<file path="config.mk">
export PLATFORM = ihp-sg13g2
export DESIGN_NAME = sevenseg_capture
export DESIGN_NICKNAME = d
export VERILOG_FILES = /design/src/rtl/sevenseg_capture.sv
export SDC_FILE = /design/constraint.sdc
export NUM_CORES = 1
export LEC_CHECK = 0
export ABC_CLOCK_PERIOD_IN_PS = 4540
export BUFFER_PORTS_ARGS = -buffer_cell sg13g2_buf_2
export CORE_MARGIN = 20
export CORE_UTILIZATION = 48
export CTS_CLUSTER_DIAMETER = 80
export DETAILED_ROUTE_END_ITERATION = 12
export PLACE_DENSITY_LB_ADDON = 0.12
export REMOVE_ABC_BUFFERS = 1
export SKIP_LAST_GASP = 1
export SYNTH_ARGS = -nofsm -noshare
export SYNTH_HDL_FRONTEND = slang
export SYNTH_SLANG_ARGS = --single-unit
</file>
<file path="constraint.sdc">
create_clock -name clk -period 4.54 [get_ports clk]
set_clock_uncertainty 0.1 [all_clocks]
set_input_delay 0 -clock clk [delete_from_list [all_inputs] [get_ports clk]]
set_output_delay 0 -clock clk [all_outputs]
set_load 0.01 [all_outputs]
</file>
<file path="src/rtl/sevenseg_capture.sv">
// sevenseg_capture: samples a scanned 7-segment display and rebuilds N-digit hex frames.
// Define SEVENSEG_CAPTURE_RAW_EN to add frame_raw, the raw accepted segment pattern per digit.
module sevenseg_capture #(
  parameter int N             = 2,
  parameter int STABLE_CYCLES = 3
) (
  input  logic         clk,
  input  logic         reset,
  input  logic [6:0]   seg_in,
  input  logic [N-1:0] dig_in,
  input  logic         err_clr,
  output logic [3:0]   frame_value [N],
  output logic [N-1:0] frame_blank,
  output logic         frame_valid,
  output logic         err_multi,
  output logic         err_code
`ifdef SEVENSEG_CAPTURE_RAW_EN
  ,
  output logic [6:0]   frame_raw [N]
`endif
);

  localparam int CW = $clog2(STABLE_CYCLES + 1);
  localparam int SW = 7 + N;

  typedef enum logic {SETTLE, LOCKED} state_t;

  state_t         state, state_next;
  logic [6:0]     seg_s1, seg_s2;
  logic [N-1:0]   dig_s1, dig_s2;
  logic [SW-1:0]  s_cur, s_prev;
  logic           s_changed;
  logic [CW-1:0]  cnt, cnt_next;
  logic           eval;

  logic [N-1:0]   dig_low;
  logic           one_low, multi_low;
  logic           is_blank, code_ok;
  logic [3:0]     code_val;
  logic           store, set_multi, set_code, complete;

  logic [N-1:0]   seen, seen_next;
  logic [3:0]     work_val [N];
  logic [3:0]     work_val_next [N];
  logic [N-1:0]   work_blank, work_blank_next;

  assign s_cur     = {seg_s2, dig_s2};
  assign s_changed = (s_cur != s_prev);

  always_comb begin
    cnt_next = cnt;
    if (s_changed)
      cnt_next = CW'(1);
    else if (cnt != CW'(STABLE_CYCLES))
      cnt_next = cnt + CW'(1);
  end

  // A dwell is evaluated on the edge its run reaches STABLE_CYCLES; LOCKED blocks re-evaluation.
  always_comb begin
    state_next = state;
    eval       = 1'b0;
    case (state)
      SETTLE: begin
        if (cnt_next == CW'(STABLE_CYCLES)) begin
          eval       = 1'b1;
          state_next = LOCKED;
        end
      end
      LOCKED: begin
        if (s_changed)
          state_next = SETTLE;
      end
      default: state_next = SETTLE;
    endcase
  end

  always_ff @(posedge clk) begin
    if (!reset)
      state <= SETTLE;
    else
      state <= state_next;
  end

  assign dig_low   = ~dig_s2;
  assign multi_low = |(dig_low & (dig_low - N'(1)));
  assign one_low   = (|dig_low) && !multi_low;
  assign is_blank  = (seg_s2 == 7'h7F);

  always_comb begin
    code_ok  = 1'b1;
    code_val = 4'h0;
    case (seg_s2)
      7'h40: code_val = 4'h0;
      7'h79: code_val = 4'h1;
      7'h24: code_val = 4'h2;
      7'h30: code_val = 4'h3;
      7'h19: code_val = 4'h4;
      7'h12: code_val = 4'h5;
      7'h02: code_val = 4'h6;
      7'h78: code_val = 4'h7;
      7'h00: code_val = 4'h8;
      7'h10: code_val = 4'h9;
      7'h08: code_val = 4'hA;
      7'h03: code_val = 4'hB;
      7'h46: code_val = 4'hC;
      7'h21: code_val = 4'hD;
      7'h06: code_val = 4'hE;
      7'h0E: code_val = 4'hF;
      default: code_ok = 1'b0;
    endcase
  end

  assign store     = eval && one_low && (is_blank || code_ok);
  assign set_code  = eval && one_low && !is_blank && !code_ok;
  assign set_multi = eval && multi_low;
  assign seen_next = seen | (store ? dig_low : '0);
  assign complete  = store && (&seen_next);

  // Next working slots include this edge's store so a completing frame copies it too.
  always_comb begin
    for (int i = 0; i < N; i++) begin
      work_val_next[i] = work_val[i];
      if (store && dig_low[i])
        work_val_next[i] = is_blank ? 4'h0 : code_val;
    end
    work_blank_next = work_blank;
    if (store)
      work_blank_next = is_blank ? (work_blank | dig_low) : (work_blank & ~dig_low);
  end

  always_ff @(posedge clk) begin
    if (!reset) begin
      seg_s1      <= '1;
      seg_s2      <= '1;
      dig_s1      <= '1;
      dig_s2      <= '1;
      s_prev      <= '1;
      cnt         <= '0;
      seen        <= '0;
      work_blank  <= '0;
      frame_blank <= '0;
      frame_valid <= 1'b0;
      err_multi   <= 1'b0;
      err_code    <= 1'b0;
      for (int i = 0; i < N; i++) begin
        work_val[i]    <= 4'h0;
        frame_value[i] <= 4'h0;
      end
    end else begin
      seg_s1      <= seg_in;
      seg_s2      <= seg_s1;
      dig_s1      <= dig_in;
      dig_s2      <= dig_s1;
      s_prev      <= s_cur;
      cnt         <= cnt_next;
      seen        <= complete ? '0 : seen_next;
      work_blank  <= work_blank_next;
      frame_valid <= complete;
      err_multi   <= set_multi | (err_multi & ~err_clr);
      err_code    <= set_code | (err_code & ~err_clr);
      for (int i = 0; i < N; i++)
        work_val[i] <= work_val_next[i];
      if (complete) begin
        frame_blank <= work_blank_next;
        for (int i = 0; i < N; i++)
          frame_value[i] <= work_val_next[i];
      end
    end
  end

`ifdef SEVENSEG_CAPTURE_RAW_EN
  logic [6:0] work_raw [N];
  logic [6:0] work_raw_next [N];

  // Raw slots also capture rejected patterns, which never mark the digit as seen.
  always_comb begin
    for (int i = 0; i < N; i++) begin
      work_raw_next[i] = work_raw[i];
      if (eval && one_low && dig_low[i])
        work_raw_next[i] = seg_s2;
    end
  end

  always_ff @(posedge clk) begin
    if (!reset) begin
      for (int i = 0; i < N; i++) begin
        work_raw[i]  <= 7'h00;
        frame_raw[i] <= 7'h00;
      end
    end else begin
      for (int i = 0; i < N; i++)
        work_raw[i] <= work_raw_next[i];
      if (complete)
        for (int i = 0; i < N; i++)
          frame_raw[i] <= work_raw_next[i];
    end
  end
`endif

endmodule

</file>
# Word level (Yosys, flattened, before mapping)
# Memory sizes are Yosys's and may differ from the RTL's.
# Index checks and enable logic that the tools add are counted.
[op_classes] addsub=2 n_eq_ne=19 n_mux=18 bitwise=15 reduce_logical=19
[ops] operator="case mux 4 bit (15 select lines)" n=1
[ops] operator="== test 7 bit (second input constant)" n=5
[ops] operator="== test 7 x 5 -> 1 bit (second input constant)" n=3
[ops] operator="== test 7 x 6 -> 1 bit (second input constant)" n=3
[ops] operator="2-to-1 mux 4 bit" n=5
[ops] operator="OR reduction 16 bit" n=1
[ops] operator="== test 7 x 2 -> 1 bit (second input constant)" n=2
[ops] operator="== test 7 x 4 -> 1 bit (second input constant)" n=2
[ops] operator="2-to-1 mux 2 bit" n=5
[ops] operator="logical AND 1 bit" n=9
[ops] operator="!= test 9 bit" n=1
[ops] operator="== test 7 x 3 -> 1 bit (second input constant)" n=1
[ops] operator="zero test 7 bit" n=1
[ops] operator="2-to-1 mux 1 bit" n=6
[ops] operator="OR reduction 2 bit" n=3
[ops] operator="AND 2 bit" n=2
[ops] operator="inverter 2 bit" n=2
[ops] operator="bitwise OR 1 bit" n=4
[ops] operator="bitwise OR 2 bit" n=2
[ops] operator="zero test 1 bit" n=3
[ops] operator="inverter 1 bit" n=3
[ops] operator="adder 2 x 1 -> 2 bit (second input constant)" n=1
[ops] operator="AND 1 bit" n=2
[ops] operator="== test 2 bit (second input constant)" n=1
[ops] operator="5 further kinds" n=5
[totals] reg_bits=47 mem_bits_rw=8 in_bits=12 output_inout_bits=13 word_cells=89 memories=1
[memory_table] name="work_val" depth=2 width=4 read_ports=2 rd_clocked_by_memory_dff=0 write_ports=2 line="43" text="logic [3:0] work_val [N];"

# Depth between registers and ports, before layout
# Gate-level depths: netlist (run 1).
[depth] depth_word=13 depth_mapped=8 depth_no_buf=6

# Worst setup path before layout (run 1)
# Ideal clock, no wire load.
[synth_path] path_type="register to register" start="reg dig_s2[0]" end="mem work_val[1][2] (netlist: work_val[0][6])" arrival_time_ns=1.240 required_time_ns=4.318 path_slack_ns=3.078 stages_incl_launch_ff=9 period_less_slack_ns=1.462 path_cell_list="dfrbpq_1 > buf_8 > xor2_1 > nor4_1 > nand4_1 > nor4_2 > and2_1 > buf_8 > mux2_1"
[synth_rtl] item="from (decl)" line="30" text="logic [N-1:0] dig_s1, dig_s2;"
[synth_rtl] item="from (signal assigned)" line="153" text="dig_s2 <= dig_s1;"
[synth_rtl] item="to (decl)" line="43"

# Worst setup path in the final report (run 1)
[layout_path] start="reg seg_s2[5]" end="reg frame_value[0] (netlist name)"
[layout_between] elab_chain_len=11 elab_cells_between_ends=35 classes_between="18 x eq/ne; 8 x mux; 1 x bitwise; 8 x reduce/logical"
[layout_lines] item="from (decl)" line="29" text="logic [6:0] seg_s1, seg_s2;"
[layout_lines] item="from (signal assigned)" line="151" text="seg_s2 <= seg_s1;"
[layout_lines] item="!= test 9 bit" line="48" text="assign s_changed = (s_cur != s_prev);"
[layout_lines] item="2-to-1 mux 2 bit" line="52" text="if (s_changed)"
[layout_lines] item="== test 2 bit" line="64" text="if (cnt_next == CW'(STABLE_CYCLES)) begin"
[layout_lines] item="2-to-1 mux 1 bit" line="64"
[layout_lines] item="2-to-1 mux 1 bit" line="62" text="case (state)"
[layout_lines] item="logical AND 1 bit (2 in series)" line="113" text="assign store = eval && one_low && (is_blank || code_ok);"
[layout_lines] item="2-to-1 mux 2 bit" line="116" text="assign seen_next = seen | (store ? dig_low : '0);"
[layout_lines] item="bitwise OR 2 bit" line="116"
[layout_lines] item="AND reduction 2 bit" line="117" text="assign complete = store && (&seen_next);"
[layout_lines] item="logical AND 1 bit" line="117"
[layout_lines] item="to (signal, indexed assignment)" line="166" text="frame_value[i] <= work_val_next[i];"
[layout_lines] item="to (decl)" line="12" text="output logic [3:0] frame_value [N],"
# Parallel ways exist; a longest one is shown, timed or not.
# A chain may end at the register's enable or synchronous reset.

==> reports/results.txt, run 1 <==
run status: complete, no violations
first drt pass iteration count: 5
total die area: 20400 um^2
worst-path cell chain: buf_1 > buf_1 > nor2b_1 > and4_1 > a221oi_1 > nand3_1 > nand3_1 > mux2_1
element type at the critical path end: register
fraction of the mapped netlist area in compound gates: 6.77%
number of endpoints failing setup at the final stage: 0
final setup TNS: 0 ps
effective utilization at floorplan: 50.4%
final hold violation count: 0
mapped cell area: 5070 um^2
cell taking the most area after synthesis: sg13g2_dfrbpq_1
critical path class: register to register
Most used DFF post-synth: sg13g2_dfrbpq_1
area fraction in and, or, nand and nor cells after synthesis: 22.7%
mean routed wirelength per cell: 20.3 um
buffer depth of the longest clock path: 2
max-fanout violation count: 0
Worst Setup Start Kind: register
Leakage Power: 292 nW
share of cell area taken by muxes after synthesis: 6.81%
Rows: 26
Metal4 Usage GRT: 0.325%
Final nets: 398
Tap Cells: 0
biggest area contributors in the synthesized netlist: sg13g2_dfrbpq_1, sg13g2_mux2_1, sg13g2_nand2b_1
top cell type's share of synthesized area: 53.2%
residual DRC count: 0
clock transition at the registers of the reported paths: 50 ps
xor and xnor area share after synthesis: 3.44%
placeable core area: 10000 um^2
Initial DRC Count: 137
share of the clock period used by the worst path after layout: 44.8%
relative slew slack: 81.2%
slowest library cell on the worst path: sg13g2_nand3_1
final core utilization: 58.8%
wire length of the first global-routing pass: 12.5 mm
CTS tree: built
Routability Congestion: 0.518
required arrival time at the worst endpoint: 4550 ps
crit path max fanout: 8
die boundary width: 143 um
GRT Util Overall: 5.65%
buffering stage count on the worst path with inverters included: 2
GR Util Metal2: 14.3%
antenna diode count: 0
biggest cell delay along the critical path: 430 ps
initial antenna violation count: 0
class of the worst hold path: register to register
total of max-cap violations: 0
data arrival at the endpoint of the critical path: 2050 ps
instance count of the mapped netlist: 282
average footprint of a synthesized cell: 18.0 um^2
number of different library cells in the post-synthesis netlist: 31
Highest Clock Rate: 491 MHz
Worst Reg-to-Reg Cells: 8
Max rail drop VDD: 1.01 mV
fillcell total: 526
ratio of total power to cell area: 147 nW/um^2
family with the most delay on the worst path: simple AND/OR/NAND/NOR gates
number of cells on the critical path: 8
Worst Hold Depth: 1
wirelength, routed: 7.83 mm
clock buffer count from CTS: 9
Metal3 capacity usage during global routing: 8.69%
count of pins over their slew limit: 0
average via count per standard cell: 5.40
sequential share of the synthesized area: 53.2%
pre-CTS WS: 2530 ps
Design Power: 0.000869 W
vias in the first global route: 2105
slack of the critical path: 2500 ps
fraction of layout instances using a drive strength above 1: 9.35%
number of routed nets with antenna violations: 0
total clock sinks: 55
total congestion overflow: 0
num ports: 25
number of resized instances in the post-cts repair step: 0
cts-stage hold buffer count: 13
area growth from synthesis to layout: 16.6%
die boundary height: 143 um
DPL Wire Length: 5.85 mm
GRT busiest layer: Metal2
Vias: 2079
H-Tree Level Count: 3
Worst Hold Slack: 167 ps
Clock Tree Root: sg13g2_buf_4
pin count of the biggest net entering global routing: 9
post-CTS setup-driven buffer insertion count: 0
flops & latches, synth: 55
setup repair after global routing missed its margin: no
Worst-Margin Slew: 471 ps
Clock Latency Late Sink: 240 ps
main combinational cell family by area after synthesis: simple AND/OR/NAND/NOR gates
number of warnings reported in the yosys synthesis log: 1
time the final worst path needs with I/O delays and setup: 2040 ps
count of buffers inserted at the top-level ports: 24
## sequential cells by signal, indices dropped and copies added (netlist names), 7 cells and up
name         count
work_val         8
frame_value      8
seg_s1           7
seg_s2           7
s_prev           9
## routing by layer
layer / vias up / routed length, um / part of all wire (%)
Metal5: - / 22 / 0.28
Metal3: 61 / 3320 / 42
Metal2: 877 / 4120 / 53
Metal4: 3 / 360 / 4.6
Metal1: 1138 / - / -
## worst paths after layout
path / from / end / slack, ps
max: seg_s2[5] / frame_value[0] / 2500
min: seg_s1[3] / seg_s2[3] / 170
max reg2reg: seg_s2[5] / frame_value[0] / 2500
min reg2reg: seg_s1[3] / seg_s2[3] / 170
## power by group
part / total (W) / internal, W / switching (W)
Combinational: 0.0000542 / 0.0000235 / 0.0000306
Clock: 0.000172 / 0.0000738 / 0.0000983
Sequential: 0.000643 / 0.000639 / 0.00000356
## through the flow
stage                     std cells  instance area (um^2)
after floorplan                 316                  5180
after global placement          362                  5560
after detailed placement        362                  5560
after CTS                       385                  5910
after global routing            385                  5910
final                           385                  5910
## cells in the final DEF, fill, tap and decap left out, types with 3 or more instances in the layout
master / count
sg13g2_dfrbpq_1: 55
sg13g2_tiehi: 55
sg13g2_nand2b_1: 25
sg13g2_buf_2: 24
sg13g2_and2_1: 23
sg13g2_buf_1: 22
sg13g2_mux2_1: 19
sg13g2_nor2_1: 18
sg13g2_o21ai_1: 15
sg13g2_nand2_1: 13
sg13g2_nand3_1: 13
sg13g2_dlygate4sd3_1: 13
sg13g2_inv_1: 12
sg13g2_a21oi_1: 12
sg13g2_nor2b_1: 10
sg13g2_nor3_1: 10
sg13g2_buf_4: 9
sg13g2_xor2_1: 8
sg13g2_a22oi_1: 5
sg13g2_nand4_1: 5
sg13g2_xnor2_1: 4
sg13g2_a221oi_1: 3
## kinds of logic after synthesis
logic type / count (synthesis)
AOI/OAI and AO/OA: 35
xor gates and xnor gates: 12
buffers and inverters: 33
DFF: 55
muxes: 19
other: 1
and+or+nand+nor: 127
## cells in the mapped netlist (all sizes together) (4+ instances only)
| master | number |
|---|---|
| a21oi | 12 |
| o21ai | 15 |
| nand2b | 25 |
| buf | 18 |
| xnor2 | 4 |
| mux2 | 19 |
| dfrbpq | 55 |
| nand2 | 13 |
| xor2 | 8 |
| inv | 13 |
| and2 | 23 |
| a22oi | 5 |
| nand4 | 5 |
| nor2b | 10 |
| nor2 | 18 |
| nand3 | 13 |
| nor3 | 10 |
## area by class of cell
cell class | count | area, um^2 | area share [%]
sequential | 55 | 2690 | 45.6
multi-input combinational | 193 | 2010 | 34.1
tie | 55 | 399 | 6.76
timing repair buffer | 59 | 590 | 9.98
clock buffer | 9 | 131 | 2.21
clock inverter | 1 | 5.44 | 0.0921
inverter | 13 | 74.4 | 1.26
Power figures use the tool's default switching activity.
==> run 2, diff against run 1 <==
ABC_CLOCK_PERIOD_IN_PS = 2050   (was 4540)
clock period = 2.05 ns   (was 4.54 ns; I/O delays follow)
==> reports/results.txt, run 2 (synthesis gave the netlist of run 1 again) <==
biggest cell delay along the critical path: 260 ps (was 430 ps)
worst-path cell chain: buf_1 > nor2b_1 > and4_1 > a221oi_1 > nand3_1 > buf_1 > nand3_1 > buf_1 > mux2_1 (was buf_1 > buf_1 > nor2b_1 > and4_1 > a221oi_1 > nand3_1 > nand3_1 > mux2_1)
Leakage Power: 286 nW (was 292 nW)
count of buffers inserted at the top-level ports: 24 (unchanged)
DPL Wire Length: 6.10 mm (was 5.85 mm)
Worst Hold End: seg_s2[1] (was seg_s2[3])
Vias: 2065 (was 2079)
origin of the worst min-delay path: seg_s1[1] (was seg_s1[3])
wire length of the first global-routing pass: 12.8 mm (was 12.5 mm)
initial antenna violation count: 0 (unchanged)
CTS tree: built (unchanged)
wirelength, routed: 7.95 mm (was 7.83 mm)
mean routed wirelength per cell: 20.5 um (was 20.3 um)
data arrival at the endpoint of the critical path: 1880 ps (was 2050 ps)
max FFs per register: 9 (unchanged)
fraction of power consumed by the clock network: 19.8% (about the same)
final setup TNS: 0 ps (unchanged)
fraction of layout instances using a drive strength above 1: 9.28% (was 9.35%)
Worst-Margin Slew: 312 ps (was 471 ps)
Clock Tree Root: sg13g2_buf_4 (unchanged)
max-fanout violation count: 0 (unchanged)
first drt pass iteration count: 4 (was 5)
internal power of the cells: 0.00163 W (was 0.000737 W)
Highest Clock Rate: 537 MHz (was 491 MHz)
run status: complete, no violations (unchanged)
buffering stage count on the worst path with inverters included: 3 (was 2)
Worst Setup Start Kind: register (unchanged)
final hold violation count: 0 (unchanged)
die boundary width: 143 um (unchanged)
die boundary height: 143 um (unchanged)
setup repair after global routing missed its margin: no (unchanged)
pre-CTS WS: 235 ps (was 2530 ps)
total clock sinks: 55 (unchanged)
Worst Hold Slack: 166 ps (was 167 ps)
residual DRC count: 0 (unchanged)
number of resized instances in the post-cts repair step: 0 (unchanged)
antenna diode count: 0 (unchanged)
Worst Reg-to-Reg Cells: 9 (was 8)
Worst Hold Depth: 1 (unchanged)
clock buffer count from CTS: 9 (unchanged)
Switching Fraction: 15.2% (about the same)
ratio of total power to cell area: 326 nW/um^2 (was 147 nW/um^2)
num ports: 25 (unchanged)
pin count of the biggest net entering global routing: 9 (unchanged)
leading cell types in the layout, fill and taps excluded: sg13g2_dfrbpq_1, sg13g2_tiehi, sg13g2_buf_1, sg13g2_nand2b_1, sg13g2_buf_2 (was sg13g2_dfrbpq_1, sg13g2_tiehi, sg13g2_nand2b_1, sg13g2_buf_2, sg13g2_and2_1)
number of routed nets with antenna violations: 0 (unchanged)
Routability Congestion: 0.486 (was 0.518)
placeable core area: 10000 um^2 (unchanged)
Reg2Reg Capture Point: work_val[0][1] (was frame_value[0])
buffer depth of the longest clock path: 2 (unchanged)
Clock Latency Late Sink: 240 ps (about the same)
sequential fraction of design power: 74.0% (was 73.9%)
slowest library cell on the worst path: sg13g2_dfrbpq_1 (was sg13g2_nand3_1)
net switching component of the power: 0.000293 W (was 0.000133 W)
family with the most delay on the worst path: simple AND/OR/NAND/NOR gates (unchanged)
average via count per standard cell: 5.32 (was 5.40)
Tap Cells: 0 (unchanged)
critical path class: register to register (unchanged)
count of pins over their slew limit: 0 (unchanged)
clock transition at the registers of the reported paths: 50 ps (about the same)
slack of the critical path: 189 ps (was 2500 ps)
total congestion overflow: 0 (unchanged)
vias in the first global route: 2122 (was 2105)
H-Tree Level Count: 3 (unchanged)
Rows: 26 (unchanged)
Initial DRC Count: 196 (was 137)
registers with the most flip-flops: s_prev: 9 flops, frame_value: 8 flops, work_val: 8 flops (unchanged)
start of the worst register-to-register path: seg_s2[5] (unchanged)
number of endpoints failing setup at the final stage: 0 (unchanged)
total die area: 20400 um^2 (unchanged)
total of max-cap violations: 0 (unchanged)
cell type with the highest occurrence count on the critical path: sg13g2_buf_1
relative slew slack: 87.6% (was 81.2%)
time the final worst path needs with I/O delays and setup: 1860 ps (was 2040 ps)
GRT Util Overall: 5.72% (was 5.65%)
cts-stage hold buffer count: 11 (was 13)
share of the clock period used by the worst path after layout: 90.8% (was 44.8%)
class of the worst hold path: register to register (unchanged)
Max rail drop VDD: 2.69 mV (was 1.01 mV)
post-CTS setup-driven buffer insertion count: 0 (unchanged)
area growth from synthesis to layout: 16.7% (was 16.6%)
Final nets: 401 (was 398)
crit path max fanout: 7 (was 8)
required arrival time at the worst endpoint: 2070 ps (was 4550 ps)
fraction of power consumed by combinational cells: 6.3% (was 6.2%)
element type at the critical path end: register (unchanged)
effective utilization at floorplan: 50.4% (unchanged)
most flop-heavy register: s_prev (unchanged)
reg-to-reg setup timing slack: 190 ps (was 2500 ps)
run 2: changes by cell type in the layout (fill, tap and decap cells not counted), sizes merged:
cell,before,now
dlygate4sd3,13,11
buf,55,60
run 2: through the flow:
stage	cell area (um^2)	util, %	cells	total power, W
6_report	5910	58.8	388	0.00192
5_1_grt	5910	58.8	388	0.00199
4_1_cts	5910	58.8	388	0.00194
3_5_place_dp	5600	55.7	367	0.00155
3_3_place_gp	5600	55.7	367	0.00155
2_1_floorplan	5180	-	316	0.00151
run 2: power by group through the flow:
stage	logic, W	clock network, W	registers, W
CTS	0.000119	0.000399	0.00142
detailed placement	0.000106	0	0.00144
finish	0.000120	0.000380	0.00142
global placement	0.000105	0	0.00144
floorplan	0.0000611	0	0.00145
global route	0.000134	0.000435	0.00142
run 2: routing by layer:
metal | vias up | routed length, um | track usage, %
Metal5 | - | 0 | 0
Metal4 | 0 | 278 | 0.163
Metal3 | 50 | 3500 | 8.75
Metal2 | 869 | 4180 | 14.7
Metal1 | 1146 | - | -
run 2: cell type report:
cell class,count,area [um^2]
Timing Repair Buffer,62,593
Clock inverter,1,5.44
Fill cell,543,4140
Multi-Input combinational cell,193,2010
Tie cell,55,399
Inverter,13,74.4
Sequential cell,55,2690
Clock buffer,9,131
run 2: worst max-delay path by stage:
stage | start | cells after the start | end
final | seg_s2[5] | 9 | work_val[0][1]
after global placement | seg_s2[5] | 9 | work_val[0][1]
after detailed placement | seg_s2[5] | 9 | work_val[0][1]
after floorplan | seg_s2[3] | 6 | frame_value[0]
after CTS | seg_s2[5] | 9 | work_val[0][1]
after global routing | seg_s2[3] | 10 | work_val[0][3]
run 2: worst register-to-register path: cells and delay by family, from the launching register on:
family / cells / stage delay, ps
compound gates: 1 / 60
buf+inv: 3 / 530
flops: 1 / 260
mux: 1 / 170
simple gates: 4 / 630
==> run 3, diff against run 2 <==
CORE_MARGIN = unset   (was 20)
==> reports/results.txt, run 3 (synthesis gave the netlist of run 1 again) <==
fraction of layout instances using a drive strength above 1: 9.59% (was 9.28%)
relative slew slack: 88.7% (was 87.6%)
die boundary height: 138 um (was 143 um)
number of placed instances with taps included: 366 (was 367)
Rows: 26 (unchanged)
fillcell total: 539 (was 543)
antenna diode count: 0 (unchanged)
H-Tree Level Count: 3 (unchanged)
Leakage Power: 289 nW (was 286 nW)
buffering stage count on the worst path with inverters included: 3 (unchanged)
area of the multi-input gates: 2010 um^2 (unchanged)
Tap Cells: 0 (unchanged)
register cell area after layout: 2690 um^2 (unchanged)
class of the worst hold path: primary input to register (was register to register)
buffer depth of the longest clock path: 2 (unchanged)
reg-to-reg setup timing slack: 280 ps (was 190 ps)
data arrival at the endpoint of the critical path: 1790 ps (was 1880 ps)
clock transition at the registers of the reported paths: 50 ps (about the same)
Metal2 Wirelength: 4.07 mm (was 4.18 mm)
post-route design area: 5890 um^2 (was 5910 um^2)
Metal4 wire length: 345 um (was 278 um)
num ports: 25 (unchanged)
highest routed layer: Metal4 (unchanged)
pin count of the biggest net entering global routing: 9 (unchanged)
area growth from synthesis to layout: 16.3% (was 16.7%)
crit path max fanout: 8 (was 7)
wire length of the first global-routing pass: 12.9 mm (was 12.8 mm)
most flop-heavy register: s_prev (unchanged)
Worst Hold Depth: 3 (was 1)
placeable core area: 10000 um^2 (unchanged)
vias in the first global route: 2174 (was 2122)
total of max-cap violations: 0 (unchanged)
die boundary width: 138 um (was 143 um)
effective utilization at floorplan: 50.4% (unchanged)
critical path class: register to register (unchanged)
number of endpoints failing setup at the final stage: 0 (unchanged)
total clock sinks: 55 (unchanged)
Clock Tree Root: sg13g2_buf_4 (unchanged)
DPL Wire Length: 5.92 mm (was 6.10 mm)
Max rail drop VDD: 3.53 mV (was 2.69 mV)
slowest library cell on the worst path: sg13g2_dfrbpq_1 (unchanged)
Initial DRC Count: 150 (was 196)
Highest Clock Rate: 565 MHz (was 537 MHz)
total die area: 19000 um^2 (was 20400 um^2)
Worst Setup Start Kind: register (unchanged)
GRT Util Overall: 5.96% (was 5.72%)
element type at the critical path end: register (unchanged)
setup repair after global routing missed its margin: no (unchanged)
total congestion overflow: 0 (unchanged)
dpl cell area: 5590 um^2 (was 5600 um^2)
max-fanout violation count: 0 (unchanged)
share of the clock period used by the worst path after layout: 86.3% (was 90.8%)
Worst Reg-to-Reg Cells: 9 (unchanged)
number of routed nets with antenna violations: 0 (unchanged)
WL Metal3: 3.47 mm (was 3.50 mm)
final setup TNS: 0 ps (unchanged)
Worst Hold End: dig_s1[1] (was seg_s2[1])
Clock Latency Late Sink: 240 ps (about the same)
average via count per standard cell: 5.50 (was 5.32)
registers with the most flip-flops: s_prev: 9 flops, frame_value: 8 flops, work_val: 8 flops (unchanged)
Reg2Reg Capture Point: work_val[0][2] (was work_val[0][1])
residual DRC count: 0 (unchanged)
run status: complete, no violations (unchanged)
Vias: 2122 (was 2065)
mean routed wirelength per cell: 20.4 um (was 20.5 um)
required arrival time at the worst endpoint: 2070 ps (about the same)
cell type with the highest occurrence count on the critical path: sg13g2_buf_1 (unchanged)
time the final worst path needs with I/O delays and setup: 1770 ps (was 1860 ps)
max FFs per register: 9 (unchanged)
final hold violation count: 0 (unchanged)
non-filler instance count after layout: 386 (was 388)
count of pins over their slew limit: 0 (unchanged)
post-CTS setup-driven buffer insertion count: 0 (unchanged)
wirelength, routed: 7.89 mm (was 7.95 mm)
origin of the worst min-delay path: reset (was seg_s1[1])
start of the worst register-to-register path: seg_s2[4] (was seg_s2[5])
count of buffers inserted at the top-level ports: 24 (unchanged)
Worst-Margin Slew: 283 ps (was 312 ps)
biggest cell delay along the critical path: 220 ps (was 260 ps)
worst-path cell chain: buf_1 > or3_1 > o21ai_1 > a221oi_1 > nand3_1 > buf_1 > nand3_1 > buf_1 > mux2_1 (was buf_1 > nor2b_1 > and4_1 > a221oi_1 > nand3_1 > buf_1 > nand3_1 > buf_1 > mux2_1)
final core utilization: 58.6% (was 58.8%)
Routability Congestion: 0.485 (was 0.486)
ratio of total power to cell area: 327 nW/um^2 (was 326 nW/um^2)
first drt pass iteration count: 4 (unchanged)
Final nets: 399 (was 401)
initial antenna violation count: 0 (unchanged)
leading cell types in the layout, fill and taps excluded: sg13g2_dfrbpq_1, sg13g2_tiehi, sg13g2_nand2b_1, sg13g2_buf_2, sg13g2_buf_1 (was sg13g2_dfrbpq_1, sg13g2_tiehi, sg13g2_buf_1, sg13g2_nand2b_1, sg13g2_buf_2)
clock buffer count from CTS: 9 (unchanged)
family with the most delay on the worst path: buffers and inverters (was simple AND/OR/NAND/NOR gates)
CTS tree: built (unchanged)
[run 3: changes by cell type in the layout (fill, tap and decap cells not counted), sizes merged]
| cell | delta |
|---|---|
| buf | -1 |
| dlygate4sd3 | -1 |
[run 3: final cells by class]
class / count / area share (%)
clock buffers: 9 / 2.22
clock inverters: 1 / 0.0924
inverters: 13 / 1.26
multi-input cells: 193 / 34.2
flip-flops and latches: 55 / 45.7
tie cells: 55 / 6.78
repair buffers: 60 / 9.70
[run 3: layer usage]
| layer | up-vias | track usage, % |
|---|---|---|
| Metal2 | 919 | 15.2 |
| Metal5 | - | 0 |
| Metal1 | 1141 | - |
| Metal3 | 62 | 9.14 |
| Metal4 | 0 | 0.317 |
[run 3: through the flow]
stage	power [W]	setup slack (ps)	hold slack [ps]
3_3_place_gp	0.00155	288	59.4
2_1_floorplan	0.00151	430	-31.0
6_report	0.00193	281	9.04
4_1_cts	0.00194	280	7.42
3_5_place_dp	0.00155	291	63.2
5_1_grt	0.00199	124	26.0
[run 3: power by group]
part	total [W]	internal, W	switching, W
combinational	0.000120	0.0000510	0.0000688
sequential	0.00142	0.00142	0.00000843
clock	0.000381	0.000163	0.000218
total	0.00193	0.00163	0.000295
[run 3: repair_timing]
action                                 4_1_cts  5_1_grt
endpoints found under the hold margin       11        0
hold buffers                                10        0
resized for setup                            0        0
[run 3: tightest hold or removal path: stages]
cell and delay (ps):
sg13g2_buf_2 70, sg13g2_buf_1 150, sg13g2_nand2b_1 60
[run 3: worst max path at each step]
stage               startpoint              to  slack (ps)  cells past startpoint
floorplan            seg_s2[3]  frame_value[0]         430                      6
global placement     seg_s2[4]  work_val[0][0]         290                      9
CTS                  seg_s2[4]  work_val[0][2]         280                      9
global route         seg_s2[4]   work_blank[0]         120                      9
finish               seg_s2[4]  work_val[0][2]         280                      9
detailed placement   seg_s2[4]  work_val[0][2]         290                      9
